==> config.mk <==
export PLATFORM = asap7
export DESIGN_NAME = cache_sweep_ctl
export DESIGN_NICKNAME = d
export VERILOG_FILES = /design/src/rtl/cache_sweep_ctl.sv
export SDC_FILE = /design/constraint.sdc
export NUM_CORES = 1
export LEC_CHECK = 0
export BUFFER_PORTS_ARGS = -buffer_cell BUFx2_ASAP7_75t_R
export CORE_MARGIN = 2.5
export CORE_UTILIZATION = 45
export CORNER = TC
export DETAILED_ROUTE_END_ITERATION = 8
export GPL_ROUTABILITY_DRIVEN = 0
export GPL_TIMING_DRIVEN = 0
export PLACE_DENSITY = 0.7
export SYNTH_ARGS = -nofsm -noshare
export SYNTH_HDL_FRONTEND = slang
export SYNTH_SLANG_ARGS = --single-unit
export TNS_END_PERCENT = 50
==> constraint.sdc <==
# times in ps, capacitances in fF
create_clock -name clk -period 340 [get_ports clk]
set_clock_uncertainty 10 [all_clocks]
set_input_delay 34 -clock clk [delete_from_list [all_inputs] [get_ports clk]]
set_output_delay 34 -clock clk [all_outputs]
set_load 0.5 [all_outputs]
==> src/rtl/cache_sweep_ctl.sv <==
// Cache sweep sequencer: walks every (set, way) slot and hands it to the MBOX
// one at a time for invalidate, validate or unload, over the whole cache or one page.
module cache_sweep_ctl #(
    parameter int unsigned SET_BITS  = 7,
    parameter int unsigned WAY_BITS  = 2,
    parameter int unsigned PAGE_BITS = 13
) (
    input  logic                 clk,
    input  logic                 RESET_n,
    input  logic                 start,
    input  logic [1:0]           func,
    input  logic                 one_page,
    input  logic [PAGE_BITS-1:0] page_in,
    input  logic                 mbox_hold,
    input  logic                 mbox_ack,
    output logic                 sweep_req,
    output logic [SET_BITS-1:0]  sweep_set,
    output logic [WAY_BITS-1:0]  sweep_way,
    output logic [1:0]           sweep_func,
    output logic                 sweep_one_page,
    output logic [PAGE_BITS-1:0] sweep_page,
    output logic                 SWEEP_BUSY,
    output logic                 SWEEP_DONE,
    output logic                 start_ignored
);

    localparam int unsigned IDX_BITS = SET_BITS + WAY_BITS;

    typedef enum logic [1:0] {
        IDLE  = 2'd0,
        ISSUE = 2'd1,
        STEP  = 2'd2,
        DONE  = 2'd3
    } state_t;

    state_t              state;
    logic [IDX_BITS-1:0] idx;
    logic                start_ok;

    assign start_ok  = start & (func != 2'b00);

    // Request is the only unregistered output so MBOX hold withdraws it at once.
    assign sweep_req = (state == ISSUE) & ~mbox_hold;

    // Way is the low field so all ways of a set are visited before the next set.
    assign sweep_set = idx[IDX_BITS-1:WAY_BITS];
    assign sweep_way = idx[WAY_BITS-1:0];

    always_ff @(posedge clk or negedge RESET_n) begin
        if (!RESET_n) begin
            state          <= IDLE;
            idx            <= '0;
            sweep_func     <= 2'b00;
            sweep_one_page <= 1'b0;
            sweep_page     <= '0;
            SWEEP_BUSY     <= 1'b0;
            SWEEP_DONE     <= 1'b0;
            start_ignored  <= 1'b0;
        end else begin
            SWEEP_DONE <= 1'b0;
            unique case (state)
                // DONE behaves like IDLE so a start on the done cycle is not lost.
                IDLE, DONE: begin
                    idx        <= '0;
                    SWEEP_BUSY <= 1'b0;
                    state      <= IDLE;
                    if (start_ok) begin
                        sweep_func     <= func;
                        sweep_one_page <= one_page;
                        sweep_page     <= page_in;
                        start_ignored  <= 1'b0;
                        SWEEP_BUSY     <= 1'b1;
                        state          <= ISSUE;
                    end
                end
                ISSUE: begin
                    if (start) begin
                        start_ignored <= 1'b1;
                    end
                    if (sweep_req && mbox_ack) begin
                        state <= STEP;
                    end
                end
                STEP: begin
                    if (start) begin
                        start_ignored <= 1'b1;
                    end
                    if (&idx) begin
                        SWEEP_BUSY <= 1'b0;
                        SWEEP_DONE <= 1'b1;
                        state      <= DONE;
                    end else begin
                        idx   <= idx + IDX_BITS'(1);
                        state <= ISSUE;
                    end
                end
            endcase
        end
    end

endmodule

==> results of run 1 <==
==> stage by stage <==
step	hold WS [ps]	area [um^2]	setup WS, ps	total power [mW]
after global placement	47.3	27.4	50.7	0.376
final	3.77	29.5	48.2	0.453
after detailed placement	47.7	27.4	50.5	0.379
after floorplan	2.84	22.4	61.1	0.315
after global routing	1.73	29.5	42.2	0.475
after CTS	2.30	29.5	48.9	0.458
==> layout make-up <==
type,count,area share
Inverter,34,0.0504
Buffer,5,0.0153
Clock buffer,8,0.0277
Sequential cell,30,0.385
Multi-Input combinational cell,74,0.264
Tie cell,30,0.0445
Tap cell,48,0.0474
Timing Repair Buffer,67,0.166
==> placed cells by master (no fill, tap or decap), types with 2 or more instances in the layout <==
cell,netlist,routed
BUFx2,3,76
INVx1,34,34
DFFASRHQNx1,30,30
TIEHIx1,1,30
NOR2x1,17,17
AO21x1,16,16
OAI22x1,7,7
OR3x1,6,6
XNOR2x2,6,6
OAI21x1,4,4
NAND2x1,3,3
OA21x2,3,3
OA211x2,2,2
AND2x2,2,2
AOI21x1,2,2
==> logic make-up (layout without fill, tap and decap cells) <==
group | after synthesis | count (layout)
buf+inv | 39 | 114
compound gates | 34 | 34
simple gates | 34 | 34
flops | 30 | 30
xor+xnor | 6 | 6
other cells | 1 | 30
==> power by group <==
part	internal, mW	switching, mW
sequential	0.143	0.0325
clock	0.0398	0.0339
combinational	0.106	0.0977
total	0.289	0.164
==> sequential cells by signal, summed over array words and instances, names as in the netlist <==
signal and flops:
SWEEP_BUSY 1, SWEEP_DONE 1, idx 9, start_ignored 1
state 2, sweep_func 2, sweep_one_page 1, sweep_page 13
==> metal layers <==
metal | wire length, um | vias up | GRT usage
M2 | 175 | 805 | 0.0889
M6 | 0 | 0 | 0
M1 | - | 625 | -
M4 | 69 | 27 | 0.0338
M7 | 0 | - | 0
M5 | 31 | 0 | 0.0180
M3 | 204 | 91 | 0.0765
==> worst min-delay path, cell delays in order <==
cell,delay [ps]
BUFx2,15
INVx1,8
NAND2x1,8
OA21x2,16
==> worst max-delay path by stage <==
stage / to / slack [ps] / depth (start not counted)
global placement: idx[6]$_DFFE_PN0P_ / 51 / 5
detailed placement: idx[6]$_DFFE_PN0P_ / 50 / 5
floorplan: idx[6]$_DFFE_PN0P_ / 61 / 5
global route: sweep_page[9]$_DFFE_PN0P_ / 42 / 5
finish: idx[5]$_DFFE_PN0P_ / 48 / 5
CTS: idx[4]$_DFFE_PN0P_ / 49 / 5
==> timing repair <==
| item | in CTS | in global routing |
|---|---|---|
| hold endpoints to repair | 46 | 0 |
| hold buffers | 18 | 0 |
| setup buffers | 0 | 0 |
==> summary.txt, run 1 <==
Outcome
  – Status: complete, no violations

Layout
  – Antenna cell count: 0
  – Final Core Density: 0.669
  – Layout fillers: 255
  – P&R area growth vs syn: 39.6%
  – Final cell count without fillers: 296
  – Share of layout cells above drive strength 1: 0.387
  – Post-layout nets: 268
  – Register area: 11.4 um^2
  – Area of the multi-input gates: 7.79 um^2

Drt
  – Drt drc: 0
  – Pre-antenna DRT Iters: 3
  – Routed length per placed instance: 1.63 um
  – Vias per cell: 5.23
  – Post-route antenna net violation count: 0
  – DRT iter0 DRCs: 45
  – Vias: 1,548
  – Final wirelength: 482 um

Critical path
  – Reg2reg path depth: 5
  – Critical path startpoint category: flop
  – Max incr delay on CP: 85 ps
  – Setup CP Type: flop to flop
  – Cells along the critical path: OR5x2, OR3x1, OA21x2, BUFx6f, OAI22x1
  – Worst Path Arrival: 311 ps
  – Reg2reg start: idx[1]$_DFFE_PN0P_
  – CP Capture Type: flop
  – Worst path top cell family by delay: simple AND/OR/NAND/NOR gates
  – Reg-to-Reg End: idx[5]$_DFFE_PN0P_
  – Critical Path RT: 359 ps
  – Worst R2R Setup Slack: 48 ps
  – Worst path buffer plus inverter count: 1
  – Critical path launch point: idx[1]$_DFFE_PN0P_
  – Worst-path maximum fanout: 8
  – Slowest cell on crit path: DFFASRHQNx1

Job
  – Max Cap Viol: 0

Hold path
  – Endpoint, Worst Hold: sweep_page[9]$_DFFE_PN0P_
  – Hold Path Depth: 4
  – Hold Path Class: input port to flop
  – Worst Hold Launch: page_in[9]

STA
  – Tmin final: 292 ps
  – RSZ-0062 raised after global routing: no
  – Max-slew violations: 0
  – Worst slew margin: 0.574
  – # setup viols final: 0
  – Worst Max-Slew Pin Slew: 136 ps
  – Crit share post-route: 0.858
  – Post-route setup TNS: 0 ps
  – F_max: 3430 MHz
  – Final Hold Violating Endpoints: 0

GRT
  – Vias in the first global route: 1,528
  – Pin count of the biggest net entering global routing: 31
  – Overflow after GRT: 0
  – All-Layer GR Usage: 0.0439
  – Global-route wire length before repair: 779 um

Floorplanning
  – Die Width: 11.9 um
  – I/O pin cnt: 50
  – Core area: 44.1 um^2
  – Die Ht: 11.9 um
  – Initial Util: 0.479
  – Row count: 24
  – Die ar.: 141 um^2

Logic synthesis
  – Synth cell count leaders: 34 x INVx1, 30 x DFFASRHQNx1, 17 x NOR2x1
  – Xor and xnor area share after synthesis: 0.0455
  – Cell variety after synth: 23
  – Synth async-reset ratio: 1.00
  – Top-area cell type share of the netlist area: 0.538
  – Synth Cell Area: 21.1 um^2
  – Mapped Cells: 144
  – Adder-cell share of the synthesized area: 0
  – Simple-Gate Fraction of Synth Area: 0.150
  – Post-synth top area cell: DFFASRHQNx1
  – Yosys warns: 1
  – Top-count cell post-synth: INVx1
  – Most area-consuming cells after synthesis: DFFASRHQNx1 54%, INVx1 7.0%, NOR2x1 7.0%
  – Ys flop type: DFFASRHQNx1
  – Seq cells post-synth: 30
  – Sequential share of the synthesized area: 0.538
  – Largest family of logic cells by synthesized area: compound AO/OA/AOI/OAI gates
  – Compound-Gate Fraction of Synth Area: 0.173
  – Syn Area/Cell: 0.147 um^2

Power and ir drop
  – Leak: 19.6 nW
  – Worst IR Drop VDD: 4.18 mV
  – PwrDens: 15,400 nW/um^2

Clock network
  – Clock Sinks: 30
  – Inserted Clock Buffers: 5
  – Longest Clk Path Bufs: 2
  – TritonCTS clock tree: built
  – Worst skew pair latency: 49 ps
  – CTS clk-pin slew, worst paths: 28 ps
  – H-Tree Level Count: 2
  – Resized cells post-CTS: 0
  – CTS root buffer: BUFx2

Place
  – Dpl hpwl: 381 um
  – Placed cell count: 270
  – I/O Buffers: 49
No activity file was read; power rests on OpenSTA's default activity.
==> inputs of run 2 (changes only) <==
- clock period: 340 -> 320 ps (I/O delays scaled with it)
==> run 2 against run 1 <==
  * Sequential cell count did not move
  * Fmax is essentially flat
  * Critical path depth is the same
  * Cell area increased by 0.25%
  * Largest cell class unchanged
==> summary.txt, run 2 (same netlist as run 1, synthesis figures left out) <==
Outcome
  – Status: complete, no violations

STA
  – # setup viols final: 0 (unchanged)
  – Post-route setup TNS: 0 ps (unchanged)
  – Crit share post-route: 0.912 (+0.0536)
  – Worst slew margin: 0.574 (-0.000591)
  – F_max: 3430 MHz (about the same)
  – Tmin final: 292 ps (+0.00180 ps)
  – Final Hold Violating Endpoints: 0 (unchanged)
  – RSZ-0062 raised after global routing: no
  – Worst Max-Slew Pin Slew: 136 ps (+0.189 ps)
  – Max-slew violations: 0 (unchanged)

Power and ir drop
  – Clock network power share: 0.163 (about the same)
  – Switching portion of total power: 0.362 (about the same)
  – Leak: 19.6 nW (+0.35%)
  – Internal: 0.307 mW (+6.3%)
  – PwrDens: 16,300 nW/um^2 (+6.0%)
  – Worst IR Drop VDD: 4.45 mV (+6.3%)
  – Sequential share of power: 0.388 (about the same)
  – Combinational share of power: 0.449 (about the same)
  – Net switching power: 0.174 mW (+6.3%)

Layout
  – Most frequent cells in the layout: 77 x BUFx2, 34 x INVx1, 30 x DFFASRHQNx1, 30 x TIEHIx1, 17 x NOR2x1
  – Share of layout cells above drive strength 1: 0.390 (+0.00246)
  – Largest registers: sweep_page x13, idx x9
  – Largest Register: sweep_page
  – Area of the multi-input gates: 7.79 um^2 (unchanged)
  – Final cell count without fillers: 297 (+0.34%)
  – Antenna cell count: 0 (unchanged)
  – Register area: 11.4 um^2 (unchanged)
  – Max reg flops: 13 (unchanged)
  – P&R area growth vs syn: 39.9%
  – Most common cell after layout, fill and taps aside: BUFx2
  – Post-layout nets: 269 (+0.37%)
  – Layout fillers: 254 (-0.39%)
  – Final Core Density: 0.671 (+0.00165)

Clock network
  – CTS Hold Bufs: 18 (unchanged)
  – Resized cells post-CTS: 0 (unchanged)
  – Clock Sinks: 30 (unchanged)
  – Longest Clk Path Bufs: 2 (unchanged)
  – H-Tree Level Count: 2 (unchanged)
  – Worst skew pair latency: 49 ps (about the same)
  – CTS root buffer: BUFx2
  – TritonCTS clock tree: built
  – CTS clk-pin slew, worst paths: 28 ps (about the same)
  – Inserted Clock Buffers: 5 (unchanged)
  – Post-CTS setup buffers: 0 (unchanged)

Drt
  – DRT iter0 DRCs: 34 (-24%)
  – Drt drc: 0 (unchanged)
  – Routed length per placed instance: 1.63 um (about the same)
  – Vias: 1,554 (+0.39%)
  – Pre-antenna DRT Iters: 3 (unchanged)
  – Vias per cell: 5.23 (about the same)
  – Final wirelength: 484 um (+0.41%)
  – Post-route antenna net violation count: 0 (unchanged)

Floorplanning
  – Die ar.: 141 um^2 (unchanged)
  – I/O pin cnt: 50 (unchanged)
  – Row count: 24 (unchanged)
  – Initial Util: 0.479 (unchanged)
  – Die Width: 11.9 um (unchanged)
  – Core area: 44.1 um^2 (unchanged)
  – Die Ht: 11.9 um (unchanged)

Critical path
  – CP Capture Type: flop
  – Critical Path RT: 339 ps (-20 ps)
  – Reg-to-Reg End: idx[5]$_DFFE_PN0P_
  – Cells along the critical path: OR5x2, OR3x1, OA21x2, BUFx6f, OAI22x1
  – Slowest cell on crit path: DFFASRHQNx1
  – Worst path depth: 5 (unchanged)
  – Worst path buffer plus inverter count: 1 (unchanged)
  – Reg2reg path depth: 5 (unchanged)
  – Setup CP Type: flop to flop
  – Reg2reg start: idx[1]$_DFFE_PN0P_
  – Worst R2R Setup Slack: 28 ps (-20 ps)
  – Max incr delay on CP: 85 ps (about the same)
  – Worst Path Arrival: 311 ps (about the same)
  – Worst path top cell family by delay: simple AND/OR/NAND/NOR gates
  – Worst-path maximum fanout: 8 (unchanged)
  – Critical path startpoint category: flop

GRT
  – Vias in the first global route: 1,528 (unchanged)
  – GRT Max-Usage Layer: M2
  – Overflow after GRT: 0 (unchanged)
  – Global-route wire length before repair: 779 um (unchanged)
  – M2 usage: 0.0889 (unchanged)
  – Routing usage on M3: 0.0765 (unchanged)
  – All-Layer GR Usage: 0.0439 (unchanged)
  – Pin count of the biggest net entering global routing: 31 (unchanged)
  – M4 Track Usage GR: 0.0338 (unchanged)

Place
  – I/O Buffers: 49 (unchanged)
  – Dpl hpwl: 381 um (unchanged)
  – Placed cell count: 270 (unchanged)

Hold path
  – Hold Path Class: input port to asynchronous set/reset pin

Job
  – Max Cap Viol: 0 (unchanged)
==> run 2: changes by cell type in the layout (fill, tap and decap cells not counted) <==
| cell | before | now |
|---|---|---|
| BUFx2 | 76 | 77 |
==> run 2: how the worst max path moves through the flow <==
stage                                      to                  from  slack [ps]
global route        sweep_page[9]$_DFFE_PN0P_  state[1]$_DFFE_PN0P_          22
global placement           idx[6]$_DFFE_PN0P_    idx[0]$_DFFE_PN0P_          31
detailed placement         idx[6]$_DFFE_PN0P_    idx[1]$_DFFE_PN0P_          30
finish                     idx[5]$_DFFE_PN0P_    idx[1]$_DFFE_PN0P_          28
CTS                        idx[4]$_DFFE_PN0P_    idx[1]$_DFFE_PN0P_          29
floorplan                  idx[6]$_DFFE_PN0P_    idx[1]$_DFFE_PN0P_          41
==> run 2: metrics by stage <==
| stage | hold WS, ps | power [mW] | area, um^2 | setup WS, ps |
|---|---|---|---|---|
| 2_1_floorplan | 0.837 | 0.335 | 22.4 | 41.1 |
| 3_3_place_gp | 46.9 | 0.400 | 27.4 | 30.7 |
| 3_5_place_dp | 47.2 | 0.403 | 27.4 | 30.5 |
| 4_1_cts | 0.297 | 0.487 | 29.5 | 28.9 |
| 5_1_grt | 1.28 | 0.505 | 29.6 | 22.2 |
| 6_report | 2.50 | 0.482 | 29.6 | 28.2 |
==> run 2: cell type report <==
type | count | area share
flip-flops and latches | 30 | 0.384
multi-input cells | 74 | 0.263
repair buffers | 68 | 0.168
inverters | 34 | 0.0503
well taps | 48 | 0.0473
tie cells | 30 | 0.0444
clock buffers | 8 | 0.0276
plain buffers | 5 | 0.0153
==> run 2: metal layers <==
layer	wire [um]	part of all wire
M6	0	0
M5	34	0.070
M7	0	0
M3	204	0.42
M4	69	0.14
M2	176	0.36
==> run 2: power by group through the flow <==
stage               clock, mW  sequential, mW  combinational, mW
floorplan                   0           0.186              0.149
global placement            0           0.189              0.210
detailed placement          0           0.190              0.213
CTS                    0.0797           0.187              0.220
global route           0.0829           0.190              0.232
finish                 0.0783           0.187              0.217
==> inputs of run 3 (changes only) <==
- RECOVER_POWER: unset -> 100
==> run 3 against run 2 <==
  * Clock power is essentially flat
  * Via count unchanged
  * Count of clock-buffer cells in the layout stayed put
  * Utilization barely moved
  * Combinational power is essentially flat
  * Register-to-register slack barely moved
  * Critical endpoint is now sweep_one_page$_DFFE_PN0P_
  * Highest routed layer unchanged
==> summary.txt, run 3 (same netlist as run 1, synthesis figures left out) <==
Layout
  – Antenna cell count: 0 (unchanged)
  – Most frequent cells in the layout: 78 x BUFx2, 34 x INVx1, 30 x DFFASRHQNx1, 30 x TIEHIx1, 17 x NOR2x1
  – Max reg flops: 13 (unchanged)
  – Share of layout cells above drive strength 1: 0.390 (unchanged)
  – Final Cell Area: 29.6 um^2 (about the same)
  – Largest registers: sweep_page x13, idx x9
  – P&R area growth vs syn: 39.9% (about the same)
  – Post-layout nets: 269 (unchanged)
  – Most common cell after layout, fill and taps aside: BUFx2
  – Largest Register: sweep_page

Drt
  – DRT iter0 DRCs: 34 (unchanged)
  – Wire length on M2: 176 um (unchanged)
  – Pre-antenna DRT Iters: 3 (unchanged)
  – Vias: 1,554 (unchanged)
  – Routed length per placed instance: 1.63 um (unchanged)
  – Vias per cell: 5.23 (unchanged)
  – Uppermost layer routed: M5
  – Drt drc: 0 (unchanged)
  – WL M4: 69 um (unchanged)
  – WL M3: 204 um (unchanged)
  – Final wirelength: 484 um (unchanged)
  – Post-route antenna net violation count: 0 (unchanged)

STA
  – Tmin final: 292 ps (+0.156 ps)
  – Post-route setup TNS: 0 ps (unchanged)
  – Final Hold Violating Endpoints: 0 (unchanged)
  – F_max: 3430 MHz (about the same)
  – Max-slew violations: 0 (unchanged)
  – Crit share post-route: 0.912 (about the same)
  – Slack of the critical path: 28.1 ps (-0.156 ps)
  – # setup viols final: 0 (unchanged)
  – RSZ-0062 raised after global routing: no
  – Worst Max-Slew Pin Slew: 136 ps (unchanged)
  – Worst slew margin: 0.574 (unchanged)

Power and ir drop
  – PwrDens: 16,300 nW/um^2 (about the same)
  – Worst IR Drop VDD: 4.42 mV (-0.52%)
  – Leak: 19.6 nW (-0.24%)

Critical path
  – Max incr delay on CP: 82 ps (-3 ps)
  – CP Capture Type: flop
  – Worst Path Arrival: 314 ps (+4 ps)
  – Slowest cell on crit path: DFFASRHQNx1
  – Worst-path maximum fanout: 10 (+2)
  – Critical Path RT: 342 ps (+4 ps)
  – Cells along the critical path: XNOR2x2, OA211x2, BUFx2, NOR2x1, AO21x1
  – Critical path startpoint category: flop
  – Setup CP Type: flop to flop

Floorplanning
  – Die Width: 11.9 um (unchanged)
  – Core area: 44.1 um^2 (unchanged)
  – Initial Util: 0.479 (unchanged)
  – Die ar.: 141 um^2 (unchanged)
  – I/O pin cnt: 50 (unchanged)
  – Row count: 24 (unchanged)
  – Die Ht: 11.9 um (unchanged)

Clock network
  – Clock Sinks: 30 (unchanged)
  – Longest Clk Path Bufs: 2 (unchanged)
  – Worst skew pair latency: 49 ps (about the same)
  – CTS clk-pin slew, worst paths: 28 ps (about the same)
  – TritonCTS clock tree: built
  – CTS root buffer: BUFx2
  – Resized cells post-CTS: 0 (unchanged)
  – Inserted Clock Buffers: 5 (unchanged)
  – CTS Hold Bufs: 18 (unchanged)
  – Post-CTS setup buffers: 0 (unchanged)
  – H-Tree Level Count: 2 (unchanged)

GRT
  – Pin count of the biggest net entering global routing: 31 (unchanged)
  – All-Layer GR Usage: 0.0439 (unchanged)
  – Global-route wire length before repair: 779 um (unchanged)
  – Vias in the first global route: 1,528 (unchanged)
  – Overflow after GRT: 0 (unchanged)

Place
  – DP Worst Slack: 30.5 ps (unchanged)
  – Dpl hpwl: 381 um (unchanged)
  – I/O Buffers: 49 (unchanged)
  – Area of placed instances: 27.4 um^2 (unchanged)

Hold path
  – Hold Path Class: input port to asynchronous set/reset pin

Outcome
  – Status: complete, no violations

Job
  – Max Cap Viol: 0 (unchanged)
[run 3: cell type report]
type / count / area (um^2)
fill: 255 / 14.5
timing repair buffer: 68 / 4.96
inverter: 34 / 1.49
tie: 30 / 1.31
buffer: 5 / 0.437
tap: 48 / 1.40
clock buffer: 8 / 0.816
multi-input combinational: 74 / 7.79
sequential: 30 / 11.4
[run 3: metal layers]
metal,track usage,vias to the layer above
M7,0,-
M6,0,0
M5,0.0180,0
M4,0.0338,27
M3,0.0765,91
M2,0.0889,809
M1,-,627
[run 3: power by group]
group,internal [mW],total (mW),switching [mW]
clock network,0.0423,0.0783,0.0361
registers,0.152,0.187,0.0346
logic,0.112,0.216,0.104
total,0.307,0.481,0.174
[run 3: worst max-delay path: cells and delay by family (launching register included)]
kind / cells / cell delay [ps]
buf+inv: 1 / 41
flops: 1 / 82
compound gates: 2 / 67
simple gates: 1 / 18
xor+xnor: 1 / 54
[run 3: through the flow]
step	util	hold slack, ps	total power, mW	instances
floorplan	-	0.837	0.335	173
finish	0.671	2.50	0.481	297
detailed placement	0.621	47.2	0.403	270
global route	0.671	1.29	0.505	297
CTS	0.669	0.297	0.487	296
global placement	0.621	46.9	0.400	270
[run 3: worst paths after layout]
kind,cells past startpoint,slack (ps),endpoint,startpoint
max reg2reg,5,28,sweep_one_page$_DFFE_PN0P_,state[1]$_DFFE_PN0P_
max in group asynchronous,2,261,sweep_page[5]$_DFFE_PN0P_,RESET_n
min in group clk,3,6,sweep_page[11]$_DFFE_PN0P_,page_in[11]
min reg2reg,1,47,start_ignored$_DFFE_PN0P_,start_ignored$_DFFE_PN0P_
max,5,28,sweep_one_page$_DFFE_PN0P_,state[1]$_DFFE_PN0P_
min,2,3,sweep_page[10]$_DFFE_PN0P_,RESET_n
